--- config.mk ---
export PLATFORM = ihp-sg13g2
export DESIGN_NAME = usr_sequencer_flat
export DESIGN_NICKNAME = d
export VERILOG_FILES = /design/src/rtl/usr_pkg.sv /design/src/rtl/usr_sequencer_if.sv /design/src/rtl/usr_shift_counter.sv /design/src/rtl/usr_sequencer.sv /design/src/flat_wrapper.sv
export SDC_FILE = /design/constraint.sdc
export NUM_CORES = 1
export LEC_CHECK = 0
export ABC_AREA = 1
export ABC_CLOCK_PERIOD_IN_PS = 1150
export BUFFER_PORTS_ARGS = -buffer_cell sg13g2_buf_4
export CAP_MARGIN = 20
export CORE_UTILIZATION = 54
export DETAILED_ROUTE_END_ITERATION = 12
export PLACE_DENSITY = 0.92
export SLEW_MARGIN = 20
export SYNTH_ARGS = -nofsm -noshare
export SYNTH_HDL_FRONTEND = slang
export SYNTH_SLANG_ARGS = --single-unit
--- constraint.sdc ---
create_clock -name clk -period 1.15 [get_ports clk]
set_clock_uncertainty 0.1 [all_clocks]
set_input_delay 0.23 -clock clk [delete_from_list [all_inputs] [get_ports clk]]
set_output_delay 0.23 -clock clk [all_outputs]
set_load 0.03 [all_outputs]
--- src/rtl/usr_pkg.sv ---
// Shared definitions for the universal shift register sequencer:
// select/op encodings, FSM state type and a small op classifier.
package usr_pkg;

   localparam int unsigned SEL_W = 2;

   // Select encoding driven to every bit slice; commands use the same codes.
   localparam logic [SEL_W-1:0] SEL_HOLD = 2'b00;
   localparam logic [SEL_W-1:0] SEL_SHR  = 2'b01;
   localparam logic [SEL_W-1:0] SEL_SHL  = 2'b10;
   localparam logic [SEL_W-1:0] SEL_LOAD = 2'b11;

   typedef enum logic [1:0] {
      IDLE  = 2'd0,
      LOAD  = 2'd1,
      ONE   = 2'd2,
      SHIFT = 2'd3
   } state_t;

   // True for the two ops that consume a shift count.
   function automatic logic is_shift_op(input logic [SEL_W-1:0] op);
      return (op == SEL_SHR) || (op == SEL_SHL);
   endfunction

endpackage

--- src/rtl/usr_sequencer_if.sv ---
// Command handshake bundle for usr_sequencer.
//   cmd_valid/cmd_ready : valid/ready handshake
//   cmd_op              : 00 hold, 01 shift right, 10 shift left, 11 load
//   cmd_count           : shift cycles (ignored for hold/load)
//   cmd_fill            : serial bit shifted into the vacated end
//   cmd_data            : parallel-load word
// master = command issuer, slave = sequencer.
interface usr_sequencer_if #(
   parameter int unsigned WIDTH = 4,
   parameter int unsigned CNT_W = 6
);

   logic             cmd_valid;
   logic             cmd_ready;
   logic [1:0]       cmd_op;
   logic [CNT_W-1:0] cmd_count;
   logic             cmd_fill;
   logic [WIDTH-1:0] cmd_data;

   modport master (
      output cmd_valid, cmd_op, cmd_count, cmd_fill, cmd_data,
      input  cmd_ready
   );

   modport slave (
      input  cmd_valid, cmd_op, cmd_count, cmd_fill, cmd_data,
      output cmd_ready
   );

endinterface

--- src/rtl/usr_shift_counter.sv ---
// Loadable down-counter tracking the remaining shift cycles.
//   clk, rst    : clock, synchronous active-high reset
//   load        : load load_val (priority below clr)
//   dec         : decrement by one (saturates at zero)
//   clr         : clear to zero (highest priority)
//   last        : current value == 1
//   last_next_c : value after the coming edge will be 1 (combinational)
module usr_shift_counter #(
   parameter int unsigned CNT_W = 6
) (
   input  logic             clk,
   input  logic             rst,
   input  logic             load,
   input  logic             dec,
   input  logic             clr,
   input  logic [CNT_W-1:0] load_val,
   output logic             last,
   output logic             last_next_c
);

   logic [CNT_W-1:0] count_q;

   // Counter register.
   always_ff @(posedge clk) begin
      if (rst || clr) begin
         count_q <= '0;
      end else if (load) begin
         count_q <= load_val;
      end else if (dec && (count_q != '0)) begin
         count_q <= count_q - CNT_W'(1);
      end
   end

   assign last = (count_q == CNT_W'(1));

   // Look-ahead so the registered done can line up with the final shift cycle.
   always_comb begin
      last_next_c = 1'b0;
      if (clr) begin
         last_next_c = 1'b0;
      end else if (load) begin
         last_next_c = (load_val == CNT_W'(1));
      end else if (dec) begin
         last_next_c = (count_q == CNT_W'(2));
      end else begin
         last_next_c = last;
      end
   end

endmodule

--- src/rtl/usr_sequencer.sv ---
// Command sequencer in front of a universal shift register's per-bit
// 4:1 select muxes. Accepts one command at a time and drives select,
// boundary serial inputs and the parallel-load word; pulses done on
// the final active cycle.
//   clk, rst       : clock, synchronous active-high reset
//   cmd            : command handshake (usr_sequencer_if.slave)
//   abort          : cancel the active command
//   select         : mux control S1,S0 to every slice
//   msb_serial_in  : shift-right input of the MSB slice
//   lsb_serial_in  : shift-left input of the LSB slice
//   par_data       : parallel-load inputs of the slices
//   busy           : command in progress
//   done           : one-cycle pulse on the last active cycle
// All outputs are registered; output values are computed from the
// next state so they change on the same edge as the state.
module usr_sequencer
   import usr_pkg::*;
#(
   parameter int unsigned WIDTH = 4,
   parameter int unsigned CNT_W = 6
) (
   input  logic             clk,
   input  logic             rst,
   usr_sequencer_if.slave   cmd,
   input  logic             abort,
   output logic [1:0]       select,
   output logic             msb_serial_in,
   output logic             lsb_serial_in,
   output logic [WIDTH-1:0] par_data,
   output logic             busy,
   output logic             done
);

   state_t state_q, state_d;

   logic             ready_q;
   logic             accept;

   logic [1:0]       op_q;
   logic             fill_q;
   logic [WIDTH-1:0] data_q;

   logic [1:0]       cur_op;
   logic             cur_fill;
   logic [WIDTH-1:0] cur_data;

   logic             cnt_load, cnt_dec, cnt_clr;
   logic             cnt_last, cnt_last_next;

   logic [1:0]       select_d;
   logic             msb_d, lsb_d;
   logic [WIDTH-1:0] par_d;
   logic             busy_d, done_d, ready_d;

   assign accept        = cmd.cmd_valid && ready_q;
   assign cmd.cmd_ready = ready_q;

   // On the accept edge the latched fields are not yet valid, so bypass them.
   assign cur_op   = accept ? cmd.cmd_op   : op_q;
   assign cur_fill = accept ? cmd.cmd_fill : fill_q;
   assign cur_data = accept ? cmd.cmd_data : data_q;

   // Command latch.
   always_ff @(posedge clk) begin
      if (rst) begin
         op_q   <= SEL_HOLD;
         fill_q <= 1'b0;
         data_q <= '0;
      end else if (accept) begin
         op_q   <= cmd.cmd_op;
         fill_q <= cmd.cmd_fill;
         data_q <= cmd.cmd_data;
      end
   end

   // Abort only clears while busy; in IDLE it must not disturb an accept.
   assign cnt_load = accept;
   assign cnt_dec  = (state_q == SHIFT) && !abort;
   assign cnt_clr  = (state_q != IDLE) && abort;

   usr_shift_counter #(
      .CNT_W (CNT_W)
   ) u_cnt (
      .clk         (clk),
      .rst         (rst),
      .load        (cnt_load),
      .dec         (cnt_dec),
      .clr         (cnt_clr),
      .load_val    (cmd.cmd_count),
      .last        (cnt_last),
      .last_next_c (cnt_last_next)
   );

   // State register.
   always_ff @(posedge clk) begin
      if (rst) begin
         state_q <= IDLE;
      end else begin
         state_q <= state_d;
      end
   end

   // Next-state logic.
   always_comb begin
      state_d = state_q;
      case (state_q)
         IDLE: begin
            if (accept) begin
               if (cmd.cmd_op == SEL_LOAD) begin
                  state_d = LOAD;
               end else if (is_shift_op(cmd.cmd_op) && (cmd.cmd_count != '0)) begin
                  state_d = SHIFT;
               end else begin
                  state_d = ONE;
               end
            end
         end
         LOAD:    state_d = IDLE;
         ONE:     state_d = IDLE;
         SHIFT: begin
            if (abort || cnt_last) begin
               state_d = IDLE;
            end
         end
         default: state_d = IDLE;
      endcase
   end

   // Output logic: values for the cycle that begins at the next edge.
   always_comb begin
      select_d = SEL_HOLD;
      msb_d    = 1'b0;
      lsb_d    = 1'b0;
      par_d    = '0;
      done_d   = 1'b0;
      ready_d  = (state_d == IDLE);
      busy_d   = (state_d != IDLE);
      case (state_d)
         LOAD: begin
            select_d = SEL_LOAD;
            par_d    = cur_data;
            done_d   = 1'b1;
         end
         ONE: begin
            done_d = 1'b1;
         end
         SHIFT: begin
            select_d = cur_op;
            msb_d    = (cur_op == SEL_SHR) && cur_fill;
            lsb_d    = (cur_op == SEL_SHL) && cur_fill;
            done_d   = cnt_last_next;
         end
         default: begin
            select_d = SEL_HOLD;
         end
      endcase
   end

   // Output registers.
   always_ff @(posedge clk) begin
      if (rst) begin
         select        <= SEL_HOLD;
         msb_serial_in <= 1'b0;
         lsb_serial_in <= 1'b0;
         par_data      <= '0;
         busy          <= 1'b0;
         done          <= 1'b0;
         ready_q       <= 1'b1;
      end else begin
         select        <= select_d;
         msb_serial_in <= msb_d;
         lsb_serial_in <= lsb_d;
         par_data      <= par_d;
         busy          <= busy_d;
         done          <= done_d;
         ready_q       <= ready_d;
      end
   end

endmodule

--- src/flat_wrapper.sv ---
// flat-port wrapper written by rule: the top's interface ports become plain ports
module usr_sequencer_flat import usr_pkg::*;
#(
   parameter int unsigned WIDTH = 4,
   parameter int unsigned CNT_W = 6
)
  (clk, rst, abort, select, msb_serial_in, lsb_serial_in, par_data, busy, done, cmd_cmd_valid, cmd_cmd_op, cmd_cmd_count, cmd_cmd_fill, cmd_cmd_data, cmd_cmd_ready);
  usr_sequencer_if #(.WIDTH(WIDTH), .CNT_W(CNT_W)) cmd_i ();
  input  logic clk;
  input  logic rst;
  input  logic abort;
  output logic [1:0] select;
  output logic msb_serial_in;
  output logic lsb_serial_in;
  output logic [WIDTH-1:0] par_data;
  output logic busy;
  output logic done;
  input wire logic [$bits(cmd_i.cmd_valid)-1:0] cmd_cmd_valid;
  input wire logic [$bits(cmd_i.cmd_op)-1:0] cmd_cmd_op;
  input wire logic [$bits(cmd_i.cmd_count)-1:0] cmd_cmd_count;
  input wire logic [$bits(cmd_i.cmd_fill)-1:0] cmd_cmd_fill;
  input wire logic [$bits(cmd_i.cmd_data)-1:0] cmd_cmd_data;
  output wire logic [$bits(cmd_i.cmd_ready)-1:0] cmd_cmd_ready;
  assign cmd_i.cmd_valid = cmd_cmd_valid;
  assign cmd_i.cmd_op = cmd_cmd_op;
  assign cmd_i.cmd_count = cmd_cmd_count;
  assign cmd_i.cmd_fill = cmd_cmd_fill;
  assign cmd_i.cmd_data = cmd_cmd_data;
  assign cmd_cmd_ready = cmd_i.cmd_ready;
  usr_sequencer #(.WIDTH(WIDTH), .CNT_W(CNT_W)) u_core (.clk(clk), .rst(rst), .cmd(cmd_i), .abort(abort), .select(select), .msb_serial_in(msb_serial_in), .lsb_serial_in(lsb_serial_in), .par_data(par_data), .busy(busy), .done(done));
endmodule
--- ihp-sg13g2_excerpts/config.mk ---
# Excerpt of ihp-sg13g2/config.mk
# The design's config.mk overrides what is set with ?=.
export DONT_USE_CELLS += \
sg13g2_lgcp_1 \
sg13g2_sighold \
sg13g2_slgcp_1 \
sg13g2_dfrbp_2
export IO_PLACER_V ?= Metal2
export IO_PLACER_H ?= Metal3
export MIN_ROUTING_LAYER    ?= Metal2
export MAX_ROUTING_LAYER    ?= Metal5
--- ihp-sg13g2_excerpts/tech.lef ---
# Excerpt of ihp-sg13g2/lef/sg13g2_tech.lef
LAYER Metal1
  TYPE ROUTING ;
  DIRECTION HORIZONTAL ;
  PITCH 0.42 ;
  WIDTH 0.16 ;
END Metal1
LAYER Metal2
  TYPE ROUTING ;
  DIRECTION VERTICAL ;
  PITCH 0.48 ;
  WIDTH 0.20 ;
END Metal2
LAYER Metal3
  TYPE ROUTING ;
  DIRECTION HORIZONTAL ;
  PITCH 0.42 ;
  WIDTH 0.20 ;
END Metal3
LAYER Metal4
  TYPE ROUTING ;
  DIRECTION VERTICAL ;
  PITCH 0.48 ;
  WIDTH 0.20 ;
END Metal4
LAYER Metal5
  TYPE ROUTING ;
  DIRECTION HORIZONTAL ;
  PITCH 0.42 ;
  WIDTH 0.20 ;
END Metal5
# Excerpt of ihp-sg13g2/lef/sg13g2_stdcell.lef
SITE CoreSite
  CLASS CORE ;
  SIZE 0.48 BY 3.78 ;
END CoreSite
--- ihp-sg13g2_excerpts/setRC.tcl ---
# Excerpt of ihp-sg13g2/setRC.tcl
# Resistance in kohm and capacitance in pF, per um of wire. Final timing uses extracted values instead.
set_layer_rc -layer Metal2 -resistance 2.53519E-03 -capacitance 1.69121E-04
set_layer_rc -layer Metal3 -resistance 1.54329E-03 -capacitance 1.82832E-04
set_layer_rc -layer Metal4 -resistance 6.31424E-04 -capacitance 1.66454E-04
set_layer_rc -layer Metal5 -resistance 6.84051E-04 -capacitance 8.57431E-05
set_wire_rc -signal -resistance 2.07259E-03 -capacitance 1.73072E-04
set_wire_rc -clock -resistance 2.48603E-03 -capacitance 1.44812E-04
--- ihp-sg13g2_excerpts/cells.lib ---
/* Parts of the Liberty data used for synthesis and timing (excerpt, values as in the source).
   Cells: for some kinds of gate, the type with the most total area after synthesis of run 1. It
   also covers part of the worst setup path after layout of run 1. Delay tables are given for some
   arcs of that path, cut to the rows and columns near its slews and loads. Further tables are
   examples, with their first few index points only. Everything else is left out. */
/* ihp-sg13g2/lib/sg13g2_stdcell_typ_1p20V_25C.lib */
library (sg13g2_stdcell_typ_1p20V_25C) {
  delay_model : table_lookup;
  capacitive_load_unit (1,pf);
  leakage_power_unit : "1pW";
  time_unit : "1ns";
  voltage_unit : "1V";
  input_threshold_pct_fall : 50;
  input_threshold_pct_rise : 50;
  nom_temperature : 25;
  nom_voltage : 1.2;
  output_threshold_pct_fall : 50;
  output_threshold_pct_rise : 50;
  slew_lower_threshold_pct_fall : 20;
  slew_lower_threshold_pct_rise : 20;
  slew_upper_threshold_pct_fall : 80;
  slew_upper_threshold_pct_rise : 80;
  operating_conditions (sg13g2_stdcell_typ_1p20V_25C) {
    process : 1;
    temperature : 25;
    voltage : 1.2;
  }
  lu_table_template (TIMING_DELAY_7x7ds1) {
    variable_1 : input_net_transition;
    variable_2 : total_output_net_capacitance;
  }
  power_lut_template (passive_POWER_7x1ds1) {
    variable_1 : input_transition_time;
  }
  cell (sg13g2_a21oi_1) {
    area : 9.072;
    cell_leakage_power : 114.477;
    pin (Y) {
      direction : "output";
      function : "!((A1*A2)+B1)";
      timing () {
        related_pin : "A2";
        timing_sense : negative_unate;
        timing_type : combinational;
        cell_rise (TIMING_DELAY_7x7ds1) {
          index_1 ("0.0186, 0.0966");
          index_2 ("0.001, 0.0234, 0.039");
          values ( \
            "0.0549455, 0.186451, 0.276798", \
            "0.0831245, 0.219637, 0.310125" \
          );
        }
      }
    }
    pin (A1) {
      direction : "input";
      capacitance : 0.00301392;
    }
    pin (A2) {
      direction : "input";
      capacitance : 0.00304949;
    }
    pin (B1) {
      direction : "input";
      capacitance : 0.00287829;
    }
  }
  cell (sg13g2_buf_1) {
    area : 7.2576;
    pin (X) {
      direction : "output";
      function : "A";
      timing () {
        related_pin : "A";
        timing_sense : positive_unate;
        timing_type : combinational;
        cell_rise (TIMING_DELAY_7x7ds1) {
          index_1 ("0.0186, 0.0966, 0.174");
          index_2 ("0.001, 0.0234, 0.039");
          values ( \
            "0.0497009, 0.115315, 0.158891", \
            "0.0829743, 0.149228, 0.192875", \
            "0.103788, 0.170779, 0.214343" \
          );
        }
      }
    }
    pin (A) {
      direction : "input";
      capacitance : 0.00226339;
    }
  }
  cell (sg13g2_dfrbpq_1) {
    area : 48.9888;
    cell_leakage_power : 510.516;
    pin (Q) {
      direction : "output";
      function : "IQ";
    }
    pin (CLK) {
      direction : "input";
      capacitance : 0.00276968;
      internal_power () {
        rise_power (passive_POWER_7x1ds1) {
          index_1 ("0.0186, 0.0966");
          values ( \
            "0.0110468, 0.0106605" \
          );
        }
      }
    }
    pin (D) {
      direction : "input";
      capacitance : 0.00141962;
    }
    pin (RESET_B) {
      direction : "input";
      capacitance : 0.00508666;
    }
    ff (IQ,IQN) {
      clear : "RESET_B'";
      clocked_on : "CLK";
      next_state : "D";
    }
  }
  cell (sg13g2_inv_2) {
    area : 7.2576;
    pin (Y) {
      direction : "output";
      function : "!(A)";
      timing () {
        related_pin : "A";
        timing_sense : negative_unate;
        timing_type : combinational;
        cell_rise (TIMING_DELAY_7x7ds1) {
          index_1 ("0.0186, 0.0966");
          index_2 ("0.001, 0.0468, 0.078");
          values ( \
            "0.0178818, 0.0843021, 0.127549", \
            "0.0336635, 0.126716, 0.171697" \
          );
        }
      }
    }
    pin (A) {
      direction : "input";
      capacitance : 0.00567488;
    }
  }
  cell (sg13g2_nand2_1) {
    area : 7.2576;
    cell_leakage_power : 81.2456;
    pin (Y) {
      direction : "output";
      function : "!(A*B)";
      timing () {
        related_pin : "A";
        timing_sense : negative_unate;
        timing_type : combinational;
        cell_rise (TIMING_DELAY_7x7ds1) {
          index_1 ("0.0186, 0.0966");
          index_2 ("0.001, 0.0234");
          values ( \
            "0.022718, 0.0868603", \
            "0.0437056, 0.129513" \
          );
        }
      }
    }
    pin (A) {
      direction : "input";
      capacitance : 0.00288593;
    }
    pin (B) {
      direction : "input";
      capacitance : 0.00297812;
    }
  }
  cell (sg13g2_nor2_1) {
    area : 7.2576;
    cell_leakage_power : 82.9235;
    pin (Y) {
      direction : "output";
      function : "!(A+B)";
    }
    pin (A) {
      direction : "input";
      capacitance : 0.00304068;
    }
    pin (B) {
      direction : "input";
      capacitance : 0.00291906;
    }
  }
  cell (sg13g2_o21ai_1) {
    area : 9.072;
    cell_leakage_power : 126.64;
    pin (Y) {
      direction : "output";
      function : "!((A1+A2)*B1)";
    }
    pin (A1) {
      direction : "input";
      capacitance : 0.00337155;
    }
    pin (A2) {
      direction : "input";
      capacitance : 0.0033406;
    }
    pin (B1) {
      direction : "input";
      capacitance : 0.00320963;
    }
  }
}
### Yosys cells after proc, flatten, opt, wreduce, memory -nomap -nowiden

Cells that the tools add are included.

* add/subtract/negate cells: 1
* equality and inequality tests: 14
* mux-type cells: 15
* bitwise gates (word level): 2
* reductions and logical operators: 22

Operators by type and width (number)
* $eq A2 B2 Y1 const B: 7
* $eq A6 B1 Y1 const B: 2
* $mux W6: 2
* $reduce_bool A6 Y1: 2
* $eq A2 B1 Y1 const B: 4
* $mux W2: 4
* $reduce_or A2 Y1: 4
* $logic_and A1 B1 Y1: 7
* $eq A6 B2 Y1 const B: 1
* $pmux W2 S3: 1
* $reduce_bool A2 Y1: 3
* $sub A6 B1 Y6 const B: 1
* $mux W1: 5
* $logic_not A2 Y1: 2
* $mux W4: 1
* $pmux W2 S2: 1
* $logic_or A1 B1 Y1: 3
* $not A1 Y1: 2
* $pmux W1 S2: 1
* $logic_not A1 Y1: 1

* register bits: 26
* bits of input ports: 17
* output and inout bits: 11
* word-level logic and storage cells: 66

### Logic depth before layout (Yosys ltp)

Gate-level depths: netlist of run 1.

* word-level depth: 10
* gate-level depth with buffers: 10
* mapped depth without buffers: 10

### Cells and area by module

Synthesis of run 1 repeated with hierarchy kept, for this count alone.

* cell total of the unflattened synthesis: 164
* area, all modules: 2444.0 µm²

By module, submodules not included
* usr_sequencer: times used 1, cells each 96, area each 1598.5 µm², seq. area each 979.8 µm²
* usr_shift_counter: times used 1, cells each 68, area each 845.5 µm², seq. area each 293.9 µm²

### Worst setup path before layout of run 1

OpenSTA, ideal clock, no wires.

* path kind: reg-to-reg
* start: reg u_core.ready_q, in the netlist u_core.cmd.cmd_ready
* end: reg u_core.select[0]
* library setup time: 0.123 ns
* arrival: 0.951 ns
* data required time: 0.927 ns
* path slack: -0.024 ns
* cell stages (with the launch flop): 8
* path buffers: 1
* period minus slack after synthesis: 1.174 ns
* cells stage by stage: dfrbpq_1 nand2_2 inv_2 nand2_2 o21ai_1 or2_1 buf_2 a21oi_1

* longest elaborated chain between the ends: 5
* elaborated cells on any way between the ends: 7
* those cells by class: eq/ne (2); mux (4); reduce/logical (1)

RTL lines
* from (decl): RTL line usr_sequencer.sv:36 `logic ready_q;`
* from (signal assigned): RTL line usr_sequencer.sv:176 `ready_q <= ready_d;`
* $logic_and A1 B1 Y1 *: RTL line usr_sequencer.sv:55 `assign accept = cmd.cmd_valid && ready_q;`
* $mux W2: RTL line usr_sequencer.sv:108 `if (accept) begin`
* $pmux W2 S3: RTL line usr_sequencer.sv:106 `case (state_q)`
* $eq A2 B2 Y1 or $eq A2 B1 Y1 (tied branches): RTL line usr_sequencer.sv:138 `case (state_d)`
* $pmux W2 S2 *: RTL line usr_sequencer.sv:138
* to (signal assigned): RTL line usr_sequencer.sv:170 `select <= select_d;`
* to (decl): RTL line usr_sequencer.sv:26 `output logic [1:0] select,`

Mark *: on every way between the ends. The rest lies on a longest branch, timed or not.
A chain may end at the register's enable or synchronous reset.

### Worst setup path after layout of run 1

* start: reg u_core.ready_q, in the netlist u_core.cmd.cmd_ready
* end: reg u_core.u_cnt.count_q[5]

* longest elaborated chain between the ends: 2
* elaborated cells on any way between the ends: 3
* those cells by class: mux (1); reduce/logical (2)

RTL lines
* $logic_and A1 B1 Y1 *: RTL line usr_sequencer.sv:55
* $mux W6 or $reduce_bool A2 Y1 (tied branches)
* to (signal assigned): RTL line usr_shift_counter.sv:28 `count_q <= load_val;`
* to (signal assigned): RTL line usr_shift_counter.sv:30 `count_q <= count_q - CNT_W'(1);`
* to (decl): RTL line usr_shift_counter.sv:21 `logic [CNT_W-1:0] count_q;`

Marked as above.

### The excerpt's cells in the synthesized netlist of run 1

Instances and area
* dfrbpq_1: number 26, total area 1273.7 µm²
* nand2_1: number 22, total area 159.7 µm²
* a21oi_1: number 16, total area 145.2 µm²
* o21ai_1: number 16, total area 145.2 µm²
* nor2_1: number 15, total area 108.9 µm²
* inv_2: number 3, total area 21.8 µm²
* buf_1: number 2, total area 14.5 µm²
* other types (16): number 53, total area 457.2 µm²
* total: number 153, total area 2326.0 µm²

### Cell delays on the worst setup path of the routed design of run 1

Extracted parasitics: loads include the wires, and delays are computed at the effective capacitance, not at the whole load.

* path kind: reg-to-reg
* launch clock arrival: 0.1988 ns

Arc by arc
* dfrbpq_2: pins CLK to Q, edges rise to rise, wire delay to the input 0.0000 ns, input transition 0.0682 ns, output load 0.0128 pF, arc delay 0.2098 ns, arrival at the output 0.4086 ns
* nand2_2: pins A to Y, edges rise to fall, wire delay to the input 0.0001 ns, input transition 0.0396 ns, output load 0.0205 pF, arc delay 0.0784 ns, arrival at the output 0.4871 ns
* inv_2: pins A to Y, edges fall to rise, wire delay to the input 0.0004 ns, input transition 0.0730 ns, output load 0.0156 pF, arc delay 0.0558 ns, arrival at the output 0.5433 ns
* buf_1: pins A to X, edges rise to rise, wire delay to the input 0.0003 ns, input transition 0.0468 ns, output load 0.0374 pF, arc delay 0.1663 ns, arrival at the output 0.7099 ns
* buf_1: pins A to X, edges rise to rise, wire delay to the input 0.0006 ns, input transition 0.1577 ns, output load 0.0158 pF, arc delay 0.1434 ns, arrival at the output 0.8539 ns
* a21oi_1: pins B1 to Y, edges rise to fall, wire delay to the input 0.0001 ns, input transition 0.0743 ns, output load 0.0063 pF, arc delay 0.0543 ns, arrival at the output 0.9083 ns
* nand2_1: pins A to Y, edges fall to rise, wire delay to the input 0.0001 ns, input transition 0.0570 ns, output load 0.0087 pF, arc delay 0.0588 ns, arrival at the output 0.9672 ns
* o21ai_1: pins B1 to Y, edges rise to fall, wire delay to the input 0.0001 ns, input transition 0.0525 ns, output load 0.0086 pF, arc delay 0.0745 ns, arrival at the output 1.0418 ns
* a21oi_1: pins A2 to Y, edges fall to rise, wire delay to the input 0.0001 ns, input transition 0.0674 ns, output load 0.0046 pF, arc delay 0.0943 ns, arrival at the output 1.1362 ns

* arrival: 1.1363 ns
* data required time: 1.1282 ns
* path slack: -0.0080 ns

==> results of run 1 <==
==> flip-flops by register name (all words and copies together), names as in the netlist <==
name                  cells
u_core.fill_q             1
u_core.select             2
u_core.op_q               2
u_core.data_q             4
u_core.par_data           4
u_core.done               1
u_core.msb_serial_in      1
u_core.cmd.cmd_ready      1
u_core.busy               1
u_core.u_cnt.count_q      6
u_core.state_q            2
u_core.lsb_serial_in      1
==> worst reg2reg max path: stages, from the launching register on <==
cell      delay, ns
dfrbpq_2       0.21
nand2_2        0.08
inv_2          0.06
buf_1          0.17
buf_1          0.14
a21oi_1        0.05
nand2_1        0.06
o21ai_1        0.07
a21oi_1        0.09
==> timing repair <==
item	in CTS	in global routing
pin swaps	1	8
endpoints found under the setup margin	5	15
resized for setup	2	23
setup buffers	1	13
==> worst min-delay path by stage <==
stage                                      startpoint                     endpoint  slack (ns)  depth (start not counted)
final                                             rst     u_core.fill_q$_SDFF_PP0_        0.07                          2
after floorplan           u_core.data_q[0]$_SDFF_PP0_  u_core.data_q[0]$_SDFF_PP0_        0.17                          2
after global routing                              rst     u_core.fill_q$_SDFF_PP0_        0.04                          2
after detailed placement  u_core.data_q[2]$_SDFF_PP0_  u_core.data_q[2]$_SDFF_PP0_        0.19                          2
after global placement    u_core.data_q[2]$_SDFF_PP0_  u_core.data_q[2]$_SDFF_PP0_        0.18                          2
after CTS                                         rst     u_core.fill_q$_SDFF_PP0_        0.06                          2
==> layer usage <==
metal | wire length (microns) | global-route usage (%) | share of wire [%]
Metal5 | 2 | 0 | 0.038
Metal4 | 611 | 0.7917 | 12
Metal3 | 1961 | 9.527 | 38
Metal2 | 2633 | 18.16 | 51
==> final cells by class <==
class	instances	area share (%)
sequential	26	39.65
clock inverter	2	0.3356
inverter	20	3.691
clock buffer	5	1.398
multi-input combinational	103	29.59
tie	26	5.817
timing repair buffer	58	19.52
==> power by group through the flow <==
stage	logic (mW)	registers (mW)	clock network (mW)
detailed placement	0.264	1.32	0
finish	0.324	1.31	0.273
floorplan	0.150	1.33	0
global placement	0.251	1.32	0
global route	0.356	1.30	0.315
CTS	0.269	1.30	0.282
==> kinds of logic after synthesis <==
kind of cell / count (synthesis) / synth area share [%]
AND/OR/NAND/NOR: 66 / 23.64
AO/OA/AOI/OAI: 36 / 14.59
flip-flops: 26 / 54.76
buffers and inverters: 23 / 5.928
multiplexers: 1 / 0.7800
other: 1 / 0.3120
==> synth_stat cells (all sizes together), types with 2 or more instances <==
cell / instances / share of area (%)
nor3: 3 / 1.2
and2: 2 / 0.78
buf: 3 / 1.0
nor2: 17 / 5.6
o21ai: 16 / 6.2
inv: 20 / 4.9
a21oi: 16 / 6.2
nand3: 5 / 2.0
nand3b: 2 / 1.1
nor2b: 8 / 3.1
nand2b: 2 / 0.78
nand2: 25 / 8.3
a21o: 3 / 1.6
dfrbpq: 26 / 55
==> metrics.md, run 1 <==
| Metric | Value |
|---|---|
| LEAKAGE | around 70 nW |
| Netlist area before placement | 0.002326 sq mm |
| IR Drop Worst-Case VDD | 3.227 mV |
| Critical Path Max Stage Delay | 0.21 ns |
| Placeable core region | 0.003948 sq mm |
| Syn. warnings | 1 |
| Number of max-slew violations in the final report | 0 |
| Initial antenna violation count | 0 |
| Vias per inst | 5.388 |
| Total area of sequential cells | 0.001286 sq mm |
| X dimension of the die | 100.6 microns |
| Power density of the placed cells | roughly 590 mW/mm^2 |
| Source-to-sink clock delay at the later pin of the worst-skew pair | about 0.20 ns |
| CTS max path bufs | 2 |
| Class of the most critical hold timing path | primary input to flop |
| Post-Route WL | 5209 microns |
| # placed instances | approximately 220 |
| Port bufs | 27 |
| Kind of cell adding the most delay to the critical path | buffers and inverters |
| Number of endpoints with negative hold slack in the final report | 0 |
| Worst Setup End Kind | flop |
| Mean cell area of the mapped netlist | 15.20 sq um |
| Arrival @ worst endpoint | between 1 and 1.5 ns |
| Clock buffers created by TritonCTS | 5 |
| Worst setup SP type | flop |
| Failing checks | negative setup slack |
| Largest fanout on the critical path | 7 |
| Pint | 1.516 mW |
| Crit path time final | 1.158 ns |
| First-pass detailed-route iteration total | 4 |
| Launching instance or port of the critical path | u_core.cmd.cmd_ready$_SDFF_PP1_ |
| Clock Root Buffer | buf_2 |
| Pre-CTS setup slack | -0.04124 ns |
| Initial Util | 58.92% |
| Total routing resource utilization after global routing | 6.822% |
| Remaining antenna violation count after routing | 0 |
| Area growth from synthesis to final layout | 39.47% |
| Overall power of the completed layout | 1.902 mW |
| Layout Cells excl Fill | 240 |
| Remaining routing DRC violations | 0 |
| N_taps | 0 |
| Headroom to the max-slew limit | 92.74% |
| Max-fanout violation count | 0 |
| Largest net degree at the start of global routing | 8 |
| Cts hold-fix bufs | 0 |
| Final setup viols | 1 |
| Number of diodes | 0 |
| Max-Cap Viols | 0 |
| Library cell contributing the largest single delay on the critical path | dfrbpq_2 |
| Most frequent standard cell in the layout excluding fill and tap cells | buf_4 |
| Clock power frac | 14.3% |
| Reg2reg start | u_core.cmd.cmd_ready$_SDFF_PP1_ |
| Iter 0 DRT Violations | 111 |
| Floorplan row count | 16 |
| Vertical die dimension | slightly above 100 microns |
| Routed length per instance | approximately 22 microns |
| Instance area at placement | between 0.003 and 0.004 sq mm |
| Grt ovf | 0 |
| Last weighted congestion value of the routability-driven placer | 0.4701 |
| Post-Layout Inst Area | 0.003244 sq mm |
| Critical Path Stages | 8 |
| Routed vias | around 1300 |
| Power spent charging and discharging nets | 0.3855 mW |
| Footprint of the multi-input gates | 959.8 sq um |
| Filler cells | 150 |
| Fraction of layout cells with a size suffix above 1 | 28.75% |
| Status | finished with violations |
| Worst slack on hold paths | 0.06574 ns |
| Flip-flop cell with the highest count after synthesis | dfrbpq_1 |
| Required time reported for the critical path endpoint | between 1 and 1.5 ns |
| Fmax | 863.5 MHz |
| Worst flop-to-flop path endpoint | u_core.u_cnt.count_q[5]$_SDFFE_PP0P_ |
| Cell depth of the worst flop-to-flop path | 8 |
| Sequential element share of the synthesized area | a little over half |
| Clock tree from TritonCTS | built |
| Total Neg Setup Slack | -0.008038 ns |
| Number of storage elements in the synthesis netlist | 26 |
| Maximum level of the CTS H-tree | 2 |
| Global-route wire length before repair | around 7400 microns |
| Boundary pin count | 28 |
| Pin slew with the least headroom to its limit | 0.1821 ns |
| Worst setup slack after layout | -0.008038 ns |
| Net total in the final layout | 257 |
| Capturing element of the worst setup path | u_core.u_cnt.count_q[5]$_SDFFE_PP0P_ |
| Part of the total power dissipated in combinational logic | 17.0% |
| Bufs and invs on worst path | 3 |
| DIE AREA | roughly 0.010 sq mm |
| Final Core Density | 82.17% |
| Reg power frac | around two thirds |
| Post-DP HPWL | 3644 microns |
| Number of global-route vias before repair | between 1000 and 1500 |
| Worst setup path class | flop to flop |
| Portion of the clock cycle consumed by the worst path in the final layout | 100.7% |
| CTS sink count | 26 |
| Top library cells by usage in the layout, fill and taps aside | 28 x buf_4, 26 x tiehi, 25 x buf_1, 19 x dfrbpq_1, 17 x nand2_1 |
| Gate count of the mapped netlist | 153 |
| List of cells traversed by the critical path | nand2_2 > inv_2 > buf_1 > buf_1 > a21oi_1 > nand2_1 > o21ai_1 > a21oi_1 |
| Synth cell types | 23 |
| RSZ-0062 raised after global routing | true |
| Reg clk slew, reported paths | 0.07 ns |
| Switching power as a share of total power | 20.27% |
| Flop2flop setup slack | -0.008 ns |
Power figures use the tool's default switching activity.
==> run 2: changes to the inputs <==
ABC_AREA = not set   (was 1)
CORE_UTILIZATION = 55   (was 54)
PLACE_DENSITY = 0.81   (was 0.92)
SYNTH_HIERARCHICAL = 1   (was not set)
==> run 2 against run 1 <==
- the run now ends clean
- critical path type unchanged
- critical path depth unchanged
- fmax rose by 3.2%
- non-clock buffer count down 6
- hold slack better by 0.013 ns
- combinational power decreased by 25%
- total power decreased by 5.9%
- worst setup slack better by 0.036 ns
==> metrics.md, run 2 <==
| Metric | Value |
|---|---|
| Biggest registers after layout | u_core/u_cnt/count_q x6, u_core/data_q x4, u_core/par_data x4 |
| Sequential element share of the synthesized area | between 50% and 60% |
| Total Neg Setup Slack | 0 ns |
| Main area contributors after synthesis | dfrbpq_1 53%, a21oi_1 6.4%, nand2_1 4.5% |
| RSZ-0062 raised after global routing | true |
| Final Core Density | roughly three quarters |
| Xor/xnor share of the synthesized area | 0.5988% |
| Worst setup SP type | flop |
| Metal3 Routed Length | 1662 microns |
| Worst slack on hold paths | 0.07862 ns |
| Class of the most critical hold timing path | primary input to flop |
| Max-Cap Viols | 0 |
| Vias per inst | about 5.5 |
| Initial antenna violation count | 0 |
| Boundary pin count | 28 |
| Pint | roughly 1.5 mW |
| Post-synthesis compound-gate area fraction | between 10 and 15% |
| Number of global-route vias before repair | 1195 |
| N_taps | 0 |
| Power spent charging and discharging nets | 0.3250 mW |
| Initial Util | 57.36% |
| Wire length the detailed router placed on Metal2 | 2728 microns |
| Most used standard cell by instance count after synthesis | dfrbpq_1 |
| Post-Route WL | 4665 microns |
| Number of endpoints with negative hold slack in the final report | 0 |
| Layout Cells excl Fill | 225 |
| Cts hold-fix bufs | 0 |
| LEAKAGE | 80.43 nW |
| Total routing resource utilization after global routing | 6.685% |
| Register ranked first by flip-flop count | u_core/u_cnt/count_q |
| Clock power frac | 14.9% |
| Net total in the final layout | 242 |
| GRT busiest layer | Metal2 |
| Routing usage on Metal3 | 8.362% |
| Clock buffers created by TritonCTS | 5 |
| Max-fanout violation count | 0 |
| Post-DP HPWL | just under 4000 microns |
| Reg power frac | 71.6% |
| Iter 0 DRT Violations | 118 |
| Flip-flop cell with the highest count after synthesis | dfrbpq_1 |
| Filler cells | 189 |
| Maximum level of the CTS H-tree | 2 |
| Required time reported for the critical path endpoint | 1.13 ns |
| Routed wire length on Metal4 | 275 microns |
| Multiplexer share of the synthesized area | 1.497% |
| # placed instances | between 200 and 250 |
| Fraction of layout cells with a size suffix above 1 | ~22% |
| CTS max path bufs | 2 |
| Gate count of the mapped netlist | 148 |
| Netlist area before placement | 0.002424 sq mm |
| Top-area cell type share of the netlist area | between 50% and 60% |
| Vertical die dimension | 101.4 microns |
| Worst Setup End Kind | flop |
| Area growth from synthesis to final layout | 32.93% |
| Largest fanout on the critical path | 5 |
| Simple-gate area share of the yosys netlist | 24.03% |
| Most frequent standard cell in the layout excluding fill and tap cells | buf_4 |
| Syn. warnings | 5 |
| Port bufs | 27 |
| Portion of the clock cycle consumed by the worst path in the final layout | a little over nine tenths |
| Part of the total power dissipated in combinational logic | 13.5% |
| Worst setup path class | flop to flop |
| Main combinational cell family by area after synthesis | simple AND/OR/NAND/NOR gates |
| Arrival @ worst endpoint | 1.10 ns |
| Synth cell count leaders | 26 x dfrbpq_1, 17 x a21oi_1, 16 x inv_1 |
| Reg clk slew, reported paths | 0.08 ns |
| Source-to-sink clock delay at the later pin of the worst-skew pair | 0.21 ns |
| Clock tree from TritonCTS | built |
| Number of storage elements in the synthesis netlist | 26 |
| Remaining routing DRC violations | 0 |
| Remaining antenna violation count after routing | 0 |
| Metal4 usage | less than 1% |
| DIE AREA | 0.01028 sq mm |
| Placeable core region | about 0.0042 sq mm |
| Global-route wire length before repair | 7531 microns |
| Mean cell area of the mapped netlist | 16.38 sq um |
| Crit path time final | approximately 1.1 ns |
| Status | finished clean |
| Floorplan row count | 17 |
| IR Drop Worst-Case VDD | 4.450 mV |
| Headroom to the max-slew limit | between 90% and 100% |
| Top library cells by usage in the layout, fill and taps aside | 27 x buf_4, 26 x dfrbpq_1, 26 x tiehi, 23 x buf_1, 17 x a21oi_1 |
| Largest net degree at the start of global routing | 9 |
| Synth cell types | 29 |
| Global routing usage on Metal2 | 19.21% |
| Number of diodes | 0 |
| Last weighted congestion value of the routability-driven placer | 0.5418 |
| CTS sink count | 26 |
| Final setup viols | 0 |
| Switching power as a share of total power | 18.17% |
| First-pass detailed-route iteration total | 4 |
| X dimension of the die | about 100 microns |
| Top cell type by total area after synthesis | dfrbpq_1 |
| Routed vias | ~1200 |
| Routed length per instance | about 21 microns |
| Clock Root Buffer | buf_2 |
| Pin slew with the least headroom to its limit | 0.2382 ns |
| Grt ovf | 0 |
| Power density of the placed cells | 555.2 mW/mm^2 |
| Max reg flops | 6 |
| Number of max-slew violations in the final report | 0 |
| Overall power of the completed layout | 1.789 mW |
| Fmax | 890.9 MHz |
[run 2: cell types whose count changed after synthesis, sizes merged, moves of 2 or more]
cell,delta
a221oi,+5
and4,+3
nand2,-9
nand3,-2
inv,-3
o21ai,-10
buf,+3
nor3,+9
nor4,+3
nor2,-10
[run 2: what timing repair did]
item	in CTS	in global routing
gates resized for setup	5	7
setup buffers	0	4
setup endpoints to repair	2	15
pin swaps	0	8
endpoints found under the hold margin	0	0
[run 2: cell type report]
type / instances / area, sq um / share of cell area, %
clock buffers: 5 / 45.36 / 1.408
clock inverters: 2 / 10.89 / 0.3378
inverters: 17 / 101.6 / 3.153
multi-input cells: 97 / 1025 / 31.81
flip-flops and latches: 26 / 1274 / 39.53
tie cells: 26 / 188.7 / 5.856
repair buffers: 52 / 577.0 / 17.91
[run 2: cell families after synthesis]
kind of cell              Yosys count
DFF                                26
muxes                               2
and+or+nand+nor                    61
buffers and inverters              23
AOI/OAI and AO/OA                  33
other                               2
xor gates and xnor gates            1
[run 2: final timing paths]
check	from	to	slack [ns]	cells after the start
worst max-delay path	u_core/cmd.cmd_ready$_SDFF_PP1_	u_core/done$_SDFF_PP0_	0.03	8
worst min-delay path	rst	u_core/data_q[3]$_SDFF_PP0_	0.08	2
worst max register to register	u_core/cmd.cmd_ready$_SDFF_PP1_	u_core/done$_SDFF_PP0_	0.03	8
worst min register to register	u_core/data_q[0]$_SDFF_PP0_	u_core/data_q[0]$_SDFF_PP0_	0.21	2
[run 2: through the flow]
step / instance area, sq um / worst slack (ns)
2_1_floorplan: 2598 / 0.03092
3_3_place_gp: 3094 / -0.04566
3_5_place_dp: 3094 / -0.1045
4_1_cts: 3184 / 0.01370
5_1_grt: 3222 / -0.06425
6_report: 3222 / 0.02758
[run 2: power groups by stage]
stage          clock, mW  combinational [mW]  sequential (mW)
6_report           0.266               0.242             1.28
5_1_grt            0.314               0.267             1.28
4_1_cts            0.282               0.234             1.28
3_5_place_dp           0               0.228             1.30
3_3_place_gp           0               0.222             1.30
2_1_floorplan          0               0.125             1.32
[run 2: layer usage]
layer   share of wire [%]  up-vias
Metal1                  -      656
Metal2                 58      534
Metal3                 36       47
Metal4                5.9        0
Metal5                  0        -
[run 2: critical path: stages, from the launching register on]
cell	delay (ns)
dfrbpq_1	0.21
nand2_2	0.08
inv_4	0.04
inv_1	0.06
nor4_2	0.17
a21o_1	0.15
inv_2	0.03
o21ai_1	0.04
nor2b_2	0.12
==> run 3: changes to the inputs <==
CTS_BUF_LIST = sg13g2_buf_8 sg13g2_buf_16   (was not set)
==> run 3 against run 2 <==
- clock-buffer cell count did not move
- critical endpoint unchanged
- largest power group unchanged
- routed wire length fell by 1.1%
- combinational power fell by 2%
- sequential power barely moved
- critical path depth did not move
- final area rose by 1.9%
- flip-flop and latch count did not move
- fmax rose by 0.50%
- first-iteration DRC count fell by 14%
==> metrics.md, run 3 (synthesized netlist as in run 2, its figures left out) <==
| Metric | Value |
|---|---|
| Routed wire length on Metal4 | 368 microns |
| Clock Root Buffer | buf_8 |
| Overall power of the completed layout | 2.064 mW |
| Crit path time final | between 1 and 1.5 ns |
| Floorplan row count | 17 |
| Pint | 1.709 mW |
| Kind of cell adding the most delay to the critical path | simple AND/OR/NAND/NOR gates |
| CTS max path bufs | 2 |
| Post-Layout Inst Area | about 0.0033 sq mm |
| Critical path's most frequent cell | inv_1 |
| Fmax | ~900 MHz |
| Worst setup slack after layout | ~0.033 ns |
| Capturing element of the worst setup path | u_core/done$_SDFF_PP0_ |
| Number of max-slew violations in the final report | 0 |
| Post-Route WL | about 4600 microns |
| Critical Path Max Stage Delay | 0.19 ns |
| Cell depth of the worst flop-to-flop path | 8 |
| Largest fanout on the critical path | 5 |
| Final setup viols | 0 |
| Top library cells by usage in the layout, fill and taps aside | 27 x buf_4, 26 x dfrbpq_1, 26 x tiehi, 23 x buf_1 |
| Remaining antenna violation count after routing | 0 |
| Instance area at placement | 0.003094 sq mm |
| DIE AREA | a little over 0.01 sq mm |
| Biggest registers after layout | u_core/u_cnt/count_q x6, u_core/data_q x4, u_core/par_data x4 |
| Routed vias | 1233 |
| Total Neg Setup Slack | 0 ns |
| RSZ-0062 raised after global routing | true |
| Pin slew with the least headroom to its limit | 0.2245 ns |
| Last weighted congestion value of the routability-driven placer | 0.5418 |
| Most frequent standard cell in the layout excluding fill and tap cells | buf_4 |
| Worst flop-to-flop path endpoint | u_core/done$_SDFF_PP0_ |
| Initial antenna violation count | 0 |
| Worst Setup End Kind | flop |
| Worst setup SP type | flop |
| Register ranked first by flip-flop count | u_core/u_cnt/count_q |
| Vertical die dimension | 101.4 microns |
| Power spent charging and discharging nets | 0.3550 mW |
| Clock buffers created by TritonCTS | 5 |
| Boundary pin count | 28 |
| Switching power as a share of total power | 17.20% |
| Grt ovf | 0 |
| Total routing resource utilization after global routing | approximately 6.7% |
| IR Drop Worst-Case VDD | 5.504 mV |
| Source-to-sink clock delay at the later pin of the worst-skew pair | 0.14 ns |
| Number of global-route vias before repair | between 1000 and 1500 |
| Initial Util | 57.36% |
| Routed length per instance | 20.52 microns |
| Number of endpoints with negative hold slack in the final report | 0 |
| Reg power frac | 62.7% |
| Maximum level of the CTS H-tree | 2 |
| N_taps | 0 |
| Area growth from synthesis to final layout | 35.40% |
| Flop2flop setup slack | 0.03 ns |
| Largest net degree at the start of global routing | 9 |
| Net total in the final layout | 242 |
| Bufs and invs on worst path | 3 |
| Worst setup path class | flop to flop |
| Pre-CTS setup slack | -0.1045 ns |
| Power density of the placed cells | ~630 mW/mm^2 |
| List of cells traversed by the critical path | nand2_2 > inv_4 > inv_1 > nor4_2 > a21o_1 > inv_1 > o21ai_1 > nor2b_1 |
| Required time reported for the critical path endpoint | roughly 1.1 ns |
| LEAKAGE | 80.80 nW |
| Launching instance or port of the critical path | u_core/cmd.cmd_ready$_SDFF_PP1_ |
| Metal3 Routed Length | 1608 microns |
| Max-Cap Viols | 0 |
| Arrival @ worst endpoint | a little over 1 ns |
| Final Core Density | 77.67% |
| Max-fanout violation count | 0 |
| Clock power frac | 25.8% |
| Iter 0 DRT Violations | 101 |
| Number of diodes | 0 |
| Layout Cells excl Fill | between 200 and 250 |
| Wire length the detailed router placed on Metal2 | about 2600 microns |
| Vias per inst | 5.480 |
| Global-route wire length before repair | 7516 microns |
| Status | finished clean |
| Clock tree from TritonCTS | built |
| Reg clk slew, reported paths | approximately 0.03 ns |
| Port bufs | 27 |
| Remaining routing DRC violations | 0 |
| Critical Path Stages | 8 |
| Headroom to the max-slew limit | 91.05% |
| Post-DP HPWL | 3840 microns |
| Worst slack on hold paths | 0.1546 ns |
| Part of the total power dissipated in combinational logic | 11.5% |
| Reg2reg start | u_core/cmd.cmd_ready$_SDFF_PP1_ |
| Fraction of layout cells with a size suffix above 1 | 20.89% |
| Portion of the clock cycle consumed by the worst path in the final layout | 97.11% |
| First-pass detailed-route iteration total | 4 |
| Placeable core region | 0.004226 sq mm |
| Cts hold-fix bufs | 0 |
| CTS sink count | 26 |
| Max reg flops | 6 |
| Library cell contributing the largest single delay on the critical path | dfrbpq_1 |
| # placed instances | around 220 |
| X dimension of the die | 101.4 microns |
| Class of the most critical hold timing path | primary input to flop |
## run 3: how the worst min path moves through the flow
stage	startpoint	endpoint	slack (ns)	depth (start not counted)
after floorplan	u_core/data_q[2]$_SDFF_PP0_	u_core/data_q[2]$_SDFF_PP0_	0.18	2
after global placement	u_core/data_q[2]$_SDFF_PP0_	u_core/data_q[2]$_SDFF_PP0_	0.19	2
after detailed placement	u_core/data_q[0]$_SDFF_PP0_	u_core/data_q[0]$_SDFF_PP0_	0.19	2
after CTS	rst	u_core/data_q[3]$_SDFF_PP0_	0.15	2
after global routing	rst	u_core/data_q[3]$_SDFF_PP0_	0.15	2
final	rst	u_core/data_q[0]$_SDFF_PP0_	0.15	2
## run 3: routing by layer
metal	vias to the layer above	share of wire (%)	global-route usage [%]
Metal1	658	-	-
Metal2	516	57	19.49
Metal3	59	35	8.259
Metal4	0	8.0	0.5636
Metal5	-	0	0
## run 3: layout make-up
type                            instances  area [sq um]
Fill cell                             176         943.5
Multi-Input combinational cell         97          1014
Inverter                               17         99.79
Timing Repair Buffer                   52         577.0
Clock inverter                          2         10.89
Tie cell                               26         188.7
Clock buffer                            5         117.9
Sequential cell                        26          1274
## run 3: repair_timing
action                     in CTS  in global routing
setup buffers                   0                  2
setup endpoints to repair       1                 15
resized for setup               1                  8
pin swaps                       0                  4
## run 3: power groups by stage
stage          Sequential, mW  Clock [mW]  Combinational (mW)
6_report                 1.29       0.532               0.238
5_1_grt                  1.30       0.579               0.263
4_1_cts                  1.29       0.547               0.229
3_5_place_dp             1.30           0               0.228
3_3_place_gp             1.30           0               0.222
2_1_floorplan            1.32           0               0.125
